==> src/rtl/snos_pkg.sv <==
// ---------------------------------------------------------------------------
// snos_pkg
// Shared types and default timing constants for the DAC mode sequencer.
//   seq_state_t : sequencer phases
//   dac_cfg_t   : MCU-requested DAC configuration {fam48, f, dsd_on}
// ---------------------------------------------------------------------------
package snos_pkg;

    typedef enum logic [2:0] {
        BOOT,
        RUN,
        MUTE,
        STOP,
        RESET,
        SETTLE
    } seq_state_t;

    typedef struct packed {
        logic       fam48;
        logic [1:0] f;
        logic       dsd_on;
    } dac_cfg_t;

    localparam int unsigned DEF_SYNC_STAGES = 2;
    localparam int unsigned DEF_STABLE_CYC  = 1024;
    localparam int unsigned DEF_MUTE_CYC    = 4096;
    localparam int unsigned DEF_RST_CYC     = 256;
    localparam int unsigned DEF_SETTLE_CYC  = 8192;
    localparam int unsigned DEF_CNT_W       = 16;

endpackage

==> src/rtl/snos_sync.sv <==
// ---------------------------------------------------------------------------
// snos_sync
// Multi-stage flop synchronizer for a bundle of asynchronous single-bit inputs.
// Each bit is synchronized independently; no coherency across bits is implied.
//   clk     : destination clock
//   reset   : asynchronous active-high reset, clears all stages
//   data_i  : asynchronous inputs
//   data_o  : synchronized outputs (SYNC_STAGES cycles of latency)
// ---------------------------------------------------------------------------
module snos_sync #(
    parameter int unsigned WIDTH       = 1,
    parameter int unsigned SYNC_STAGES = 2
) (
    input  logic             clk,
    input  logic             reset,
    input  logic [WIDTH-1:0] data_i,
    output logic [WIDTH-1:0] data_o
);

    logic [SYNC_STAGES-1:0][WIDTH-1:0] stage_q;
    logic [SYNC_STAGES-1:0][WIDTH-1:0] stage_d;

    always_comb begin
        stage_d = {stage_q[SYNC_STAGES-2:0], data_i};
    end

    always_ff @(posedge clk or posedge reset) begin
        if (reset) begin
            stage_q <= '0;
        end else begin
            stage_q <= stage_d;
        end
    end

    assign data_o = stage_q[SYNC_STAGES-1];

endmodule

==> src/rtl/dac_mode_sequencer.sv <==
// ---------------------------------------------------------------------------
// dac_mode_sequencer
// Applies MCU-requested DAC mode changes through a glitch-free
// mute -> stop -> reset -> reconfigure -> settle -> unmute sequence, and gates
// the NOS transceiver (stream_en) so it never drives the DAC mid-reconfig.
//   clk, reset          : system clock, asynchronous active-high reset
//   mcu_*               : asynchronous MCU requests (synchronized internally)
//   dac_44_48/f/dsd     : applied configuration (dac_dsd: 0=DSD, 1=PCM)
//   dac_mute            : 1 = DAC muted
//   dac_reset           : active-low DAC reset
//   stream_en           : 1 = transceiver may run
//   busy                : 1 while a sequence is in progress
// ---------------------------------------------------------------------------
module dac_mode_sequencer
    import snos_pkg::*;
#(
    parameter int unsigned SYNC_STAGES = DEF_SYNC_STAGES,
    parameter int unsigned STABLE_CYC  = DEF_STABLE_CYC,
    parameter int unsigned MUTE_CYC    = DEF_MUTE_CYC,
    parameter int unsigned RST_CYC     = DEF_RST_CYC,
    parameter int unsigned SETTLE_CYC  = DEF_SETTLE_CYC,
    parameter int unsigned CNT_W       = DEF_CNT_W
) (
    input  logic       clk,
    input  logic       reset,
    input  logic       mcu_44_48,
    input  logic [1:0] mcu_f,
    input  logic       mcu_dsd_on,
    input  logic       mcu_mute,
    input  logic       mcu_dac_reset,
    output logic       dac_44_48,
    output logic [1:0] dac_f,
    output logic       dac_dsd,
    output logic       dac_mute,
    output logic       dac_reset,
    output logic       stream_en,
    output logic       busy
);

    // Terminal counts: a phase of N cycles exits when the counter reads N-1.
    localparam logic [CNT_W-1:0] STABLE_LAST = CNT_W'(STABLE_CYC - 1);
    localparam logic [CNT_W-1:0] MUTE_LAST   = CNT_W'(MUTE_CYC - 1);
    localparam logic [CNT_W-1:0] RST_LAST    = CNT_W'(RST_CYC - 1);
    localparam logic [CNT_W-1:0] SETTLE_LAST = CNT_W'(SETTLE_CYC - 1);

    // ---- Input synchronization -------------------------------------------
    logic [5:0] mcu_raw;
    logic [5:0] mcu_s;
    dac_cfg_t   cfg_s;
    logic       mute_req_s;
    logic       rst_req_n_s;

    assign mcu_raw = {mcu_44_48, mcu_f, mcu_dsd_on, mcu_mute, mcu_dac_reset};

    snos_sync #(
        .WIDTH       (6),
        .SYNC_STAGES (SYNC_STAGES)
    ) u_sync (
        .clk    (clk),
        .reset  (reset),
        .data_i (mcu_raw),
        .data_o (mcu_s)
    );

    assign cfg_s       = dac_cfg_t'(mcu_s[5:2]);
    assign mute_req_s  = mcu_s[1];
    assign rst_req_n_s = mcu_s[0];

    // ---- State -------------------------------------------------------------
    seq_state_t       state_q, state_d;
    logic [CNT_W-1:0] cnt_q, cnt_d;
    logic [CNT_W-1:0] stab_cnt_q, stab_cnt_d;
    dac_cfg_t         cfg_q, cfg_d;
    dac_cfg_t         cfg_prev_q;
    logic             dac_mute_q, dac_mute_d;
    logic             dac_reset_q, dac_reset_d;
    logic             stream_en_q, stream_en_d;
    logic             busy_q, busy_d;
    logic             pending;

    // ---- Stability filter ------------------------------------------------
    // The comparison against cfg_prev_q keeps a one-cycle glitch from firing
    // off a counter that is still saturated from an earlier stable value.
    always_comb begin
        stab_cnt_d = stab_cnt_q;
        if (state_q != RUN || cfg_s != cfg_prev_q) begin
            stab_cnt_d = '0;
        end else if (stab_cnt_q != STABLE_LAST) begin
            stab_cnt_d = stab_cnt_q + 1'b1;
        end
    end

    assign pending = (state_q == RUN) && (cfg_s == cfg_prev_q) && (cfg_s != cfg_q)
                   && (stab_cnt_q == STABLE_LAST);

    // ---- Sequencer next state ----------------------------------------------
    always_comb begin
        state_d = state_q;
        cfg_d   = cfg_q;
        unique case (state_q)
            BOOT: begin
                if (cnt_q == RST_LAST) begin
                    state_d = SETTLE;
                    cfg_d   = cfg_s;
                end
            end
            RUN: begin
                // Config change and forced reset share the same path.
                if (pending || !rst_req_n_s) begin
                    state_d = MUTE;
                end
            end
            MUTE: begin
                if (cnt_q == MUTE_LAST) begin
                    state_d = STOP;
                end
            end
            STOP: begin
                // Latch on RESET entry so dac_* change together with dac_reset falling.
                state_d = RESET;
                cfg_d   = cfg_s;
            end
            RESET: begin
                if (cnt_q >= RST_LAST && rst_req_n_s) begin
                    state_d = SETTLE;
                end
            end
            SETTLE: begin
                if (cnt_q == SETTLE_LAST) begin
                    state_d = RUN;
                end
            end
            default: begin
                state_d = BOOT;
            end
        endcase
    end

    // Phase counter: cleared on any transition, saturates so an extended
    // RESET cannot wrap back below the terminal count.
    always_comb begin
        cnt_d = cnt_q;
        if (state_d != state_q || state_q == RUN) begin
            cnt_d = '0;
        end else if (cnt_q != '1) begin
            cnt_d = cnt_q + 1'b1;
        end
    end

    // Outputs are decoded from the next state so they register in step with it.
    always_comb begin
        dac_mute_d  = (state_d == RUN) ? mute_req_s : 1'b1;
        stream_en_d = (state_d == RUN) || (state_d == MUTE);
        dac_reset_d = !((state_d == BOOT) || (state_d == RESET));
        busy_d      = (state_d != RUN);
    end

    always_ff @(posedge clk or posedge reset) begin
        if (reset) begin
            state_q     <= BOOT;
            cnt_q       <= '0;
            stab_cnt_q  <= '0;
            cfg_q       <= '0;
            cfg_prev_q  <= '0;
            dac_mute_q  <= 1'b1;
            dac_reset_q <= 1'b0;
            stream_en_q <= 1'b0;
            busy_q      <= 1'b1;
        end else begin
            state_q     <= state_d;
            cnt_q       <= cnt_d;
            stab_cnt_q  <= stab_cnt_d;
            cfg_q       <= cfg_d;
            cfg_prev_q  <= cfg_s;
            dac_mute_q  <= dac_mute_d;
            dac_reset_q <= dac_reset_d;
            stream_en_q <= stream_en_d;
            busy_q      <= busy_d;
        end
    end

    assign dac_44_48 = cfg_q.fam48;
    assign dac_f     = cfg_q.f;
    assign dac_dsd   = ~cfg_q.dsd_on;
    assign dac_mute  = dac_mute_q;
    assign dac_reset = dac_reset_q;
    assign stream_en = stream_en_q;
    assign busy      = busy_q;

    // ---- Safety properties -------------------------------------------------
    a_stream_off_in_reset : assert property (
        @(posedge clk) disable iff (reset) !(stream_en_q && !dac_reset_q));

    a_muted_outside_run : assert property (
        @(posedge clk) disable iff (reset) (state_q != RUN) |-> dac_mute_q);

endmodule

==> config.mk <==
export PLATFORM = asap7
export DESIGN_NAME = dac_mode_sequencer
export DESIGN_NICKNAME = d
export VERILOG_FILES = /design/src/rtl/snos_pkg.sv /design/src/rtl/snos_sync.sv /design/src/rtl/dac_mode_sequencer.sv
export SDC_FILE = /design/constraint.sdc
export NUM_CORES = 1
export LEC_CHECK = 0
export ABC_CLOCK_PERIOD_IN_PS = 319
export BUFFER_PORTS_ARGS = -buffer_cell BUFx4_ASAP7_75t_R
export CAP_MARGIN = 25
export CORE_ASPECT_RATIO = 1.75
export CORE_MARGIN = 2.5
export CORE_UTILIZATION = 45
export CORNER = TC
export DETAILED_ROUTE_END_ITERATION = 10
export HOLD_SLACK_MARGIN = 6.0
export PLACE_DENSITY_LB_ADDON = 0.25
export SLEW_MARGIN = 40
export SYNTH_ARGS = -nofsm -noshare
export SYNTH_HDL_FRONTEND = slang
export SYNTH_SLANG_ARGS = --single-unit
==> constraint.sdc <==
# times in ps, capacitances in fF
create_clock -name clk -period 319 [get_ports clk]
set_clock_uncertainty 15 [all_clocks]
set_input_delay 31.9 -clock clk [delete_from_list [all_inputs] [get_ports clk]]
set_output_delay 31.9 -clock clk [all_outputs]
set_load 2 [all_outputs]
==> flow_summary.ini, run 1 <==
[status]
outcome = finished with violations
violations = negative setup slack

[cts]
clock_latency_ps = 63
htreeDepth = 3
clk_pin_slew_ps = 23
tritoncts = built
cts_buffers = 9
clock_sinks = 59
clock-root-buffer = BUFx4
cts_buffer_depth = 2

[sta]
worst_slack_ps = -0.282
setup_viol = 1
rsz0062_at_grt = yes
min_period_ps = 319
worst_pin_slew_ps = 84.7
fmax_mhz = 3130
setup_tns_ps = -0.282
slew_violations = 0
period_share = 1.00
hold_viol_final = 0
max-slew-margin-rel = 0.735

[placement]
place_hpwl_um = 538
place_congestion = 0.573
portBuffers = 15
placed_area_um2 = 50.8

[drt]
wl_um = 714
firstDrtPassIters = 4
routed_via_density = 5.60
wl_per_cell_um = 1.45
drtAntennaViolNets = 0
num_vias = 2751
drt-initial-drc-count = 101
drc = 0

[final_layout]
fill_cells = 473
area_delta_synth_final_pct = 32.2
stdcell_area_um2 = 54.5
regArea_um2 = 22.4
fin_util = 0.611
multi_input_area_um2 = 16.7
antennaDiodeCount = 0
fin_nets = 402
layout-drive-gt1-share = 0.401

[logic_synthesis]
ys_async_sr_fraction = 1.00
yosysWarnings = 1
netlist_instances = 251
syn_area_um2 = 41.2
synth_flop_cell = DFFASRHQNx1
synth-seq-cells = 59
ys_types = 33
ys_seq_area_frac = 0.543
syn_area_per_cell_um2 = 0.164

[critical_path]
cpPeakStageDelay_ps = 65
end_kind = register
worstSetupPathType = register to register
cp_max_fo = 3
crit_chain = OR5x1 -> BUFx3 -> OR3x1 -> OR4x1 -> XOR2x2 -> AND2x4
path_buf_inv = 1
critPathLaunchType = register
cpLargestDelayFamily = simple AND/OR/NAND/NOR gates
slowest_stage = DFFASRHQNx1
critPathArrivalTime_ps = 353
worstPathRequired_ps = 353
r2r_slack_ps = -0.3

[floorplan]
rows = 46
core_um2 = 89.2
design.die.area_um2 = 216
die_w_um = 12.2
start_util = 0.462
ios = 16
die_h_um = 17.7

[power_and_ir_drop]
leakage_nw = 46.0
vdd_drop_max_v = 0.00189
power_density_nw_per_um2 = 5880

[global_route]
grt_overflow = 0
grt_pass1_wl_mm = 1.19
grt_pass1_vias = 2674
grt.total_usage = 0.0429
grt_max_degree = 49

[flow_run]
maxCapViolCount = 0

[min_path]
hold_path_class = input pin to register
## metrics by stage
stage	setup slack [ps]	cells	power, mW	hold WS (ps)
CTS	0.868	486	0.321	8.24
finish	-0.282	491	0.320	11.0
global placement	3.64	447	0.164	29.5
floorplan	-6.67	309	0.160	6.52
detailed placement	3.25	447	0.164	29.5
global route	-4.23	491	0.331	6.78
## worst paths after layout
kind                                     from                end  cells past startpoint
hold / removal                     mcu_dsd_on  u_sync.stage_d[8]                      4
max in group asynchronous               reset          cnt_q[10]                      6
min in group asynchronous               reset           dac_mute                      5
setup reg to reg                     cnt_q[2]          cnt_q[11]                      6
hold reg to reg            u_sync.stage_d[11]   u_sync.data_o[5]                      1
setup / recovery                     cnt_q[2]          cnt_q[11]                      6
## where the power goes
| group | leakage (nW) | switching [mW] | internal [mW] |
|---|---|---|---|
| Sequential | 9.26 | 0.00192 | 0.141 |
| Combinational | 34.9 | 0.0129 | 0.00953 |
| Clock | 1.84 | 0.0928 | 0.0623 |
## sequential cells by signal (all words and copies together) (netlist names)
name	flops
cfg_prev_q	4
cnt_q	16
state_q	3
dac_f	2
stab_cnt_q	16
stream_en	1
dac_44_48	1
u_sync.data_o	6
cfg_q	1
u_sync.stage_d	6
busy	1
dac_mute	1
dac_reset	1
## synthesized netlist by cell type (3+ instances only)
master / n / share of area
BUFx3: 3 / 0.0064
OAI21x1: 11 / 0.031
INVx1: 26 / 0.028
OR4x1: 6 / 0.015
AND3x1: 14 / 0.030
AND3x2: 4 / 0.0099
NAND2x1: 12 / 0.025
AND4x1: 8 / 0.020
DFFASRHQNx1: 59 / 0.54
OA211x2: 5 / 0.014
AO21x1: 10 / 0.021
OR2x2: 4 / 0.0085
OR5x1: 4 / 0.011
OR3x1: 16 / 0.034
AND2x2: 10 / 0.021
AND2x4: 4 / 0.014
NOR2x1: 7 / 0.015
BUFx2: 6 / 0.011
XNOR2x2: 5 / 0.019
XOR2x2: 15 / 0.058
OA21x2: 7 / 0.017
## metal layers
metal | track usage | wire (um) | up-vias
M7 | 0 | 0 | -
M6 | 0 | 0 | 0
M5 | 0.0158 | 26 | 0
M4 | 0.0177 | 41 | 27
M3 | 0.105 | 441 | 92
M2 | 0.0671 | 204 | 1557
M1 | - | - | 1075
## kinds of logic (layout without fill, tap and decap cells)
family                 Yosys count  in the layout  share of synthesized area
AO/OA/AOI/OAI                   38             38                      0.100
other                            1             59                    0.00106
AND/OR/NAND/NOR                 96             96                      0.227
XOR/XNOR                        20             20                     0.0778
buffers and inverters           37            127                     0.0509
flip-flops                      59             59                      0.543
## cell type report
class,count,area share
clock buffers,9,0.0169
clock inverters,7,0.0118
inverters,26,0.0211
multi-input cells,154,0.307
flip-flops and latches,59,0.410
well taps,92,0.0492
tie cells,59,0.0474
repair buffers,85,0.136
## worst register-to-register path: cells and delay by family, from the launching register on
family / cells / stage delay (ps)
simple gates: 4 / 160
xor+xnor: 1 / 41
buf+inv: 1 / 25
flops: 1 / 65
## layout by cell type, fill, tap and decap left out, types with 11 or more instances in the layout
master,Yosys,final
XOR2x2,15,15
BUFx3,3,44
AND3x1,14,14
INVx1,26,25
NAND2x1,12,12
OR3x1,16,16
BUFx4,0,24
BUFx2,6,24
TIEHIx1,1,59
DFFASRHQNx1,59,59
OAI21x1,11,11
## what timing repair did
action,CTS,global route
endpoints found under the setup margin,1,11
hold endpoints to repair,17,2
hold buffers,22,2
pin swaps,2,2
gates resized for setup,0,1
setup buffers,1,3
(Power assumes the default switching activity.)
==> inputs of run 2 (changes only) <==
--- a/config.mk
+++ b/config.mk
@@ -5,7 +5,7 @@
 export SDC_FILE = /design/constraint.sdc
 export NUM_CORES = 1
 export LEC_CHECK = 0
-export ABC_CLOCK_PERIOD_IN_PS = 319
+export ABC_CLOCK_PERIOD_IN_PS = 402
 export BUFFER_PORTS_ARGS = -buffer_cell BUFx4_ASAP7_75t_R
 export CAP_MARGIN = 25
 export CORE_ASPECT_RATIO = 1.75
@@ -15,6 +15,7 @@
 export DETAILED_ROUTE_END_ITERATION = 10
 export HOLD_SLACK_MARGIN = 6.0
 export PLACE_DENSITY_LB_ADDON = 0.25
+export REMOVE_ABC_BUFFERS = 1
 export SLEW_MARGIN = 40
 export SYNTH_ARGS = -nofsm -noshare
 export SYNTH_HDL_FRONTEND = slang
==> constraint.sdc (replaced) <==
# times in ps, capacitances in fF
create_clock -name clk -period 402 [get_ports clk]
set_clock_uncertainty 15 [all_clocks]
set_input_delay 40.2 -clock clk [delete_from_list [all_inputs] [get_ports clk]]
set_output_delay 40.2 -clock clk [all_outputs]
set_load 2 [all_outputs]
==> run 2 against run 1 <==
The flow now finishes without violations. Power fell by 16%. Critical path depth stayed put. First-iteration DRC count is 36% lower. Cell area decreased by 6.4%. Combinational power down 19%. Worst setup slack better by 41 ps. Worst hold slack got worse by 1.2 ps. Die area stayed put. Final cell count decreased by 9.2%. Clock power is 12% lower. Non-clock buffer count fell by 45. Register-to-register slack gained 41 ps. Critical path type unchanged. Largest power group unchanged. Highest routed layer unchanged.
==> flow_summary.ini, run 2 (same netlist as run 1, synthesis figures left out) <==
[status]
outcome = finished, final reports clean

[flow_run]
maxCapViolCount = 0

[critical_path]
reg2reg_depth = 6
end_kind = register
slowest_stage = DFFASRHQNx1
path_buf_inv = 0
critPathArrivalTime_ps = 401
worstSetupPathType = register to register
r2r-end = cnt_q[13]
worstPathRequired_ps = 441
crit_chain = OR5x1 -> NOR2x1 -> AND4x1 -> AOI211x1 -> OA22x2 -> OA211x2
cp_max_fo = 16
cpPeakStageDelay_ps = 78
reg2reg_from = cnt_q[2]
cpLargestDelayFamily = simple AND/OR/NAND/NOR gates
critPathLaunchType = register
r2r_slack_ps = 40

[cts]
cts_buffer_depth = 2
postCtsSetupRepairBufs = 0
clock-root-buffer = BUFx4
cts_buffers = 9
clock_latency_ps = 61
htreeDepth = 3
clk_pin_slew_ps = 21
clock_sinks = 59
tritoncts = built
cts_resized = 0

[sta]
worst_slack_ps = 40.3
slew_violations = 0
setup_tns_ps = 0
fmax_mhz = 2770
max-slew-margin-rel = 0.650
worst_pin_slew_ps = 112
min_period_ps = 362
rsz0062_at_grt = no
setup_viol = 0
period_share = 0.900
hold_viol_final = 0

[drt]
num_vias = 2507
wl_m4_um = 42
wl_m3_um = 390
wl_um = 665
wl_per_cell_um = 1.49
drtAntennaViolNets = 0
wirelength_m2_um = 210
routed_via_density = 5.62
drc = 0
firstDrtPassIters = 3
drt-initial-drc-count = 65

[placement]
place_ws_ps = 44.1
place_hpwl_um = 493
place_congestion = 0.531
portBuffers = 15

[final_layout]
area_delta_synth_final_pct = 23.7
fin_util = 0.572
final_cell_mix = 59 x DFFASRHQNx1, 59 x TIEHIx1, 25 x INVx1
fill_cells = 470
antennaDiodeCount = 0
layout-drive-gt1-share = 0.322
fin_nets = 357
reg_top3 = cnt_q x16, stab_cnt_q x16

[floorplan]
die_w_um = 12.2
start_util = 0.462
design.die.area_um2 = 216
ios = 16
core_um2 = 89.2
die_h_um = 17.7
rows = 46

[power_and_ir_drop]
power_density_nw_per_um2 = 5270
leakage_nw = 37.5
vdd_drop_max_v = 0.00145
total_power_uw = 269

[global_route]
grt_pass1_vias = 2487
grt.total_usage = 0.0405
grt_overflow = 0
grt_pass1_wl_mm = 1.13
grt_max_degree = 43

[min_path]
hold_path_class = input pin to asynchronous set/reset pin
-- run 2: cell types whose count changed in the layout (fill, tap and decap cells not counted) --
cell,previous run,this run
BUFx8,0,1
BUFx6f,2,0
INVx3,2,3
AND4x2,1,0
INVx4,1,0
BUFx2,24,21
INVx5,4,0
BUFx3,44,3
BUFx10,0,3
AND4x1,7,8
BUFx12f,0,1
-- run 2: repair_timing --
item                       in CTS  in global routing
setup endpoints to repair       0                  0
hold endpoints to repair        6                 10
hold buffers                   18                  2
-- run 2: power breakdown --
group | total (mW) | leakage [nW] | internal, mW | switching, mW
sequential | 0.113 | 9.26 | 0.112 | 0.00159
combinational | 0.0182 | 26.0 | 0.00809 | 0.0101
clock | 0.137 | 2.23 | 0.0743 | 0.0627
total | 0.269 | 37.5 | 0.194 | 0.0743
-- run 2: how the worst max path moves through the flow --
stage,startpoint,end,slack (ps),cells after the start
floorplan,cnt_q[13],cnt_q[13],64,6
global placement,cnt_q[2],cnt_q[4],49,6
detailed placement,cnt_q[2],cnt_q[4],44,6
CTS,cnt_q[2],cnt_q[13],40,6
global route,cnt_q[2],cnt_q[13],29,6
finish,cnt_q[2],cnt_q[13],40,6
-- run 2: routing by layer --
| metal | track usage | vias up | part of all wire |
|---|---|---|---|
| M7 | 0 | - | 0 |
| M6 | 0 | 0 | 0 |
| M5 | 0.0149 | 0 | 0.033 |
| M4 | 0.0153 | 23 | 0.063 |
| M3 | 0.0961 | 91 | 0.59 |
| M2 | 0.0681 | 1408 | 0.32 |
| M1 | - | 985 | - |
-- run 2: cell type report --
class	count	area [um2]	area share
tie cells	59	2.58	0.0506
flip-flops and latches	59	22.4	0.439
repair buffers	40	3.72	0.0729
multi-input cells	154	16.7	0.328
inverters	26	1.15	0.0226
clock buffers	13	1.57	0.0309
well taps	92	2.68	0.0526
clock inverters	3	0.219	0.00429
-- run 2: stage by stage --
stage                     hold slack [ps]  std cells  cell area [um2]
after floorplan                      14.8        298             42.8
after global placement               31.7        408             47.3
after detailed placement             32.0        408             47.3
after CTS                            12.4        442             50.4
after global routing                 7.64        446             51.0
final                                9.77        446             51.0
-- run 2: worst register-to-register path, delay by kind of cell (launching register included) --
family	cells	stage delay, ps
and+or+nand+nor	3	137
DFF	1	78
AOI/OAI and AO/OA	3	126
==> inputs of run 3 (changes only) <==
--- a/config.mk
+++ b/config.mk
@@ -6,13 +6,13 @@
 export NUM_CORES = 1
 export LEC_CHECK = 0
 export ABC_CLOCK_PERIOD_IN_PS = 402
-export BUFFER_PORTS_ARGS = -buffer_cell BUFx4_ASAP7_75t_R
 export CAP_MARGIN = 25
 export CORE_ASPECT_RATIO = 1.75
 export CORE_MARGIN = 2.5
 export CORE_UTILIZATION = 45
 export CORNER = TC
 export DETAILED_ROUTE_END_ITERATION = 10
+export DONT_BUFFER_PORTS = 1
 export HOLD_SLACK_MARGIN = 6.0
 export PLACE_DENSITY_LB_ADDON = 0.25
 export REMOVE_ABC_BUFFERS = 1
==> run 3 against run 2 <==
Combinational power fell by 8%. Sequential power is essentially flat. Critical path depth unchanged. Largest cell class unchanged. Clock power shrank 4%. Count of clock-buffer cells in the layout fell by 2. Register-to-register slack lost 2 ps. Global-route usage increased by 0.068 points. Flip-flop and latch count is the same. Wire length grew 3.0%. Worst hold slack better by 4.3 ps. Cell area fell by 2.8%. Worst setup slack worse by 2.2 ps.
==> flow_summary.ini, run 3 (same netlist as run 1, synthesis figures left out) <==
[status]
outcome = finished, final reports clean

[power_and_ir_drop]
power_density_nw_per_um2 = 5280
leakage_nw = 34.6
vdd_drop_max_v = 0.00181

[placement]
place_hpwl_um = 502
place_congestion = 0.530
portBuffers = 0

[critical_path]
cpPeakStageDelay_ps = 78
critPathLaunchType = register
path_buf_inv = 0
r2r_slack_ps = 38
reg2reg_from = cnt_q[2]
end_kind = register
critPathArrivalTime_ps = 404
cpLargestDelayFamily = simple AND/OR/NAND/NOR gates
worstSetupPathType = register to register
slowest_stage = DFFASRHQNx1
crit_chain = OR5x1 -> NOR2x1 -> AND4x1 -> AOI211x1 -> OA22x2 -> OA211x2
cp_max_fo = 16
worstPathRequired_ps = 443
reg2reg_depth = 6
r2r-end = cnt_q[13]

[final_layout]
fill_cells = 477
reg_top3 = cnt_q x16, stab_cnt_q x16
multi_input_area_um2 = 16.7
antennaDiodeCount = 0
fin_nets = 349
regArea_um2 = 22.4
area_delta_synth_final_pct = 20.3
layout-drive-gt1-share = 0.306
final_cell_mix = 59 x DFFASRHQNx1, 59 x TIEHIx1, 29 x BUFx2

[cts]
cts_resized = 0
clock_sinks = 59
clk_pin_slew_ps = 21
clock_latency_ps = 61
cts_buffer_depth = 2
cts_buffers = 9
clock-root-buffer = BUFx4
tritoncts = built
htreeDepth = 3

[sta]
worst_pin_slew_ps = 135
setup_viol = 0
rsz0062_at_grt = no
period_share = 0.905
max-slew-margin-rel = 0.577
fmax_mhz = 2750
hold_viol_final = 0
slew_violations = 0
setup_tns_ps = 0
holdWs_ps = 14.1
min_period_ps = 364

[global_route]
grt_pass1_wl_mm = 1.14
grt.total_usage = 0.0412
grt_pass1_vias = 2413
grt_max_degree = 32
grt_overflow = 0

[drt]
routed_via_density = 5.78
wl_per_cell_um = 1.56
drtAntennaViolNets = 0
num_vias = 2532
firstDrtPassIters = 2
wl_um = 685
drc = 0
drt-initial-drc-count = 74

[floorplan]
die_w_um = 12.2
core_um2 = 89.2
start_util = 0.462
rows = 46
design.die.area_um2 = 216
ios = 16
die_h_um = 17.7

[min_path]
hold_path_class = input pin to register
holdPathStages = 4
min_from = mcu_f[0]
min_to = u_sync.stage_d[9]

[flow_run]
maxCapViolCount = 0
## run 3: cell types whose count changed in the layout (fill, tap and decap cells not counted), sizes merged
cell and delta:
BUF -10, INV +2
## run 3: how the worst max path moves through the flow
stage,end,startpoint,depth (start not counted),slack [ps]
2_1_floorplan,cnt_q[13],cnt_q[13],6,64
3_3_place_gp,cnt_q[13],cnt_q[2],6,48
3_5_place_dp,cnt_q[4],cnt_q[2],6,43
4_1_cts,cnt_q[13],cnt_q[2],6,38
5_1_grt,cnt_q[13],cnt_q[2],6,29
6_report,cnt_q[13],cnt_q[2],6,38
## run 3: what timing repair did
action | CTS | global route
endpoints found under the setup margin | 0 | 0
hold buffers | 29 | 0
setup buffers | 0 | 0
endpoints found under the hold margin | 39 | 0
## run 3: power breakdown
group | total [mW] | switching (mW) | internal [mW] | leakage (nW)
combinational | 0.0167 | 0.0102 | 0.00649 | 23.2
sequential | 0.113 | 0.00158 | 0.112 | 9.26
clock | 0.132 | 0.0674 | 0.0643 | 2.11
total | 0.262 | 0.0792 | 0.183 | 34.6
## run 3: area by class of cell
| class | instances | area share |
|---|---|---|
| clock buffers | 11 | 0.0262 |
| clock inverters | 5 | 0.00853 |
| inverters | 26 | 0.0232 |
| multi-input cells | 154 | 0.337 |
| flip-flops and latches | 59 | 0.451 |
| well taps | 92 | 0.0541 |
| tie cells | 59 | 0.0520 |
| repair buffers | 32 | 0.0479 |
## run 3: per-stage QoR
stage / area (um2) / setup slack, ps / total power, mW / std cells / util
4_1_cts: 49.6 / 37.8 / 0.264 / 438 / 0.556
6_report: 49.6 / 38.1 / 0.262 / 438 / 0.556
2_1_floorplan: 42.8 / 64.0 / 0.127 / 298 / -
3_5_place_dp: 45.8 / 43.4 / 0.128 / 393 / 0.513
3_3_place_gp: 45.8 / 48.0 / 0.128 / 393 / 0.513
5_1_grt: 49.6 / 29.0 / 0.272 / 438 / 0.556
## run 3: routing by layer
layer | share of wire | routed length [um] | track usage
M3 | 0.59 | 402 | 0.0945
M2 | 0.31 | 214 | 0.0714
M4 | 0.055 | 38 | 0.0140
M7 | 0 | 0 | 0
M5 | 0.042 | 29 | 0.0185
M6 | 0 | 0 | 0
## run 3: tightest hold or removal path, stage by stage
cell,delay [ps]
BUFx2,15
BUFx2,17
BUFx2,17
BUFx2,17
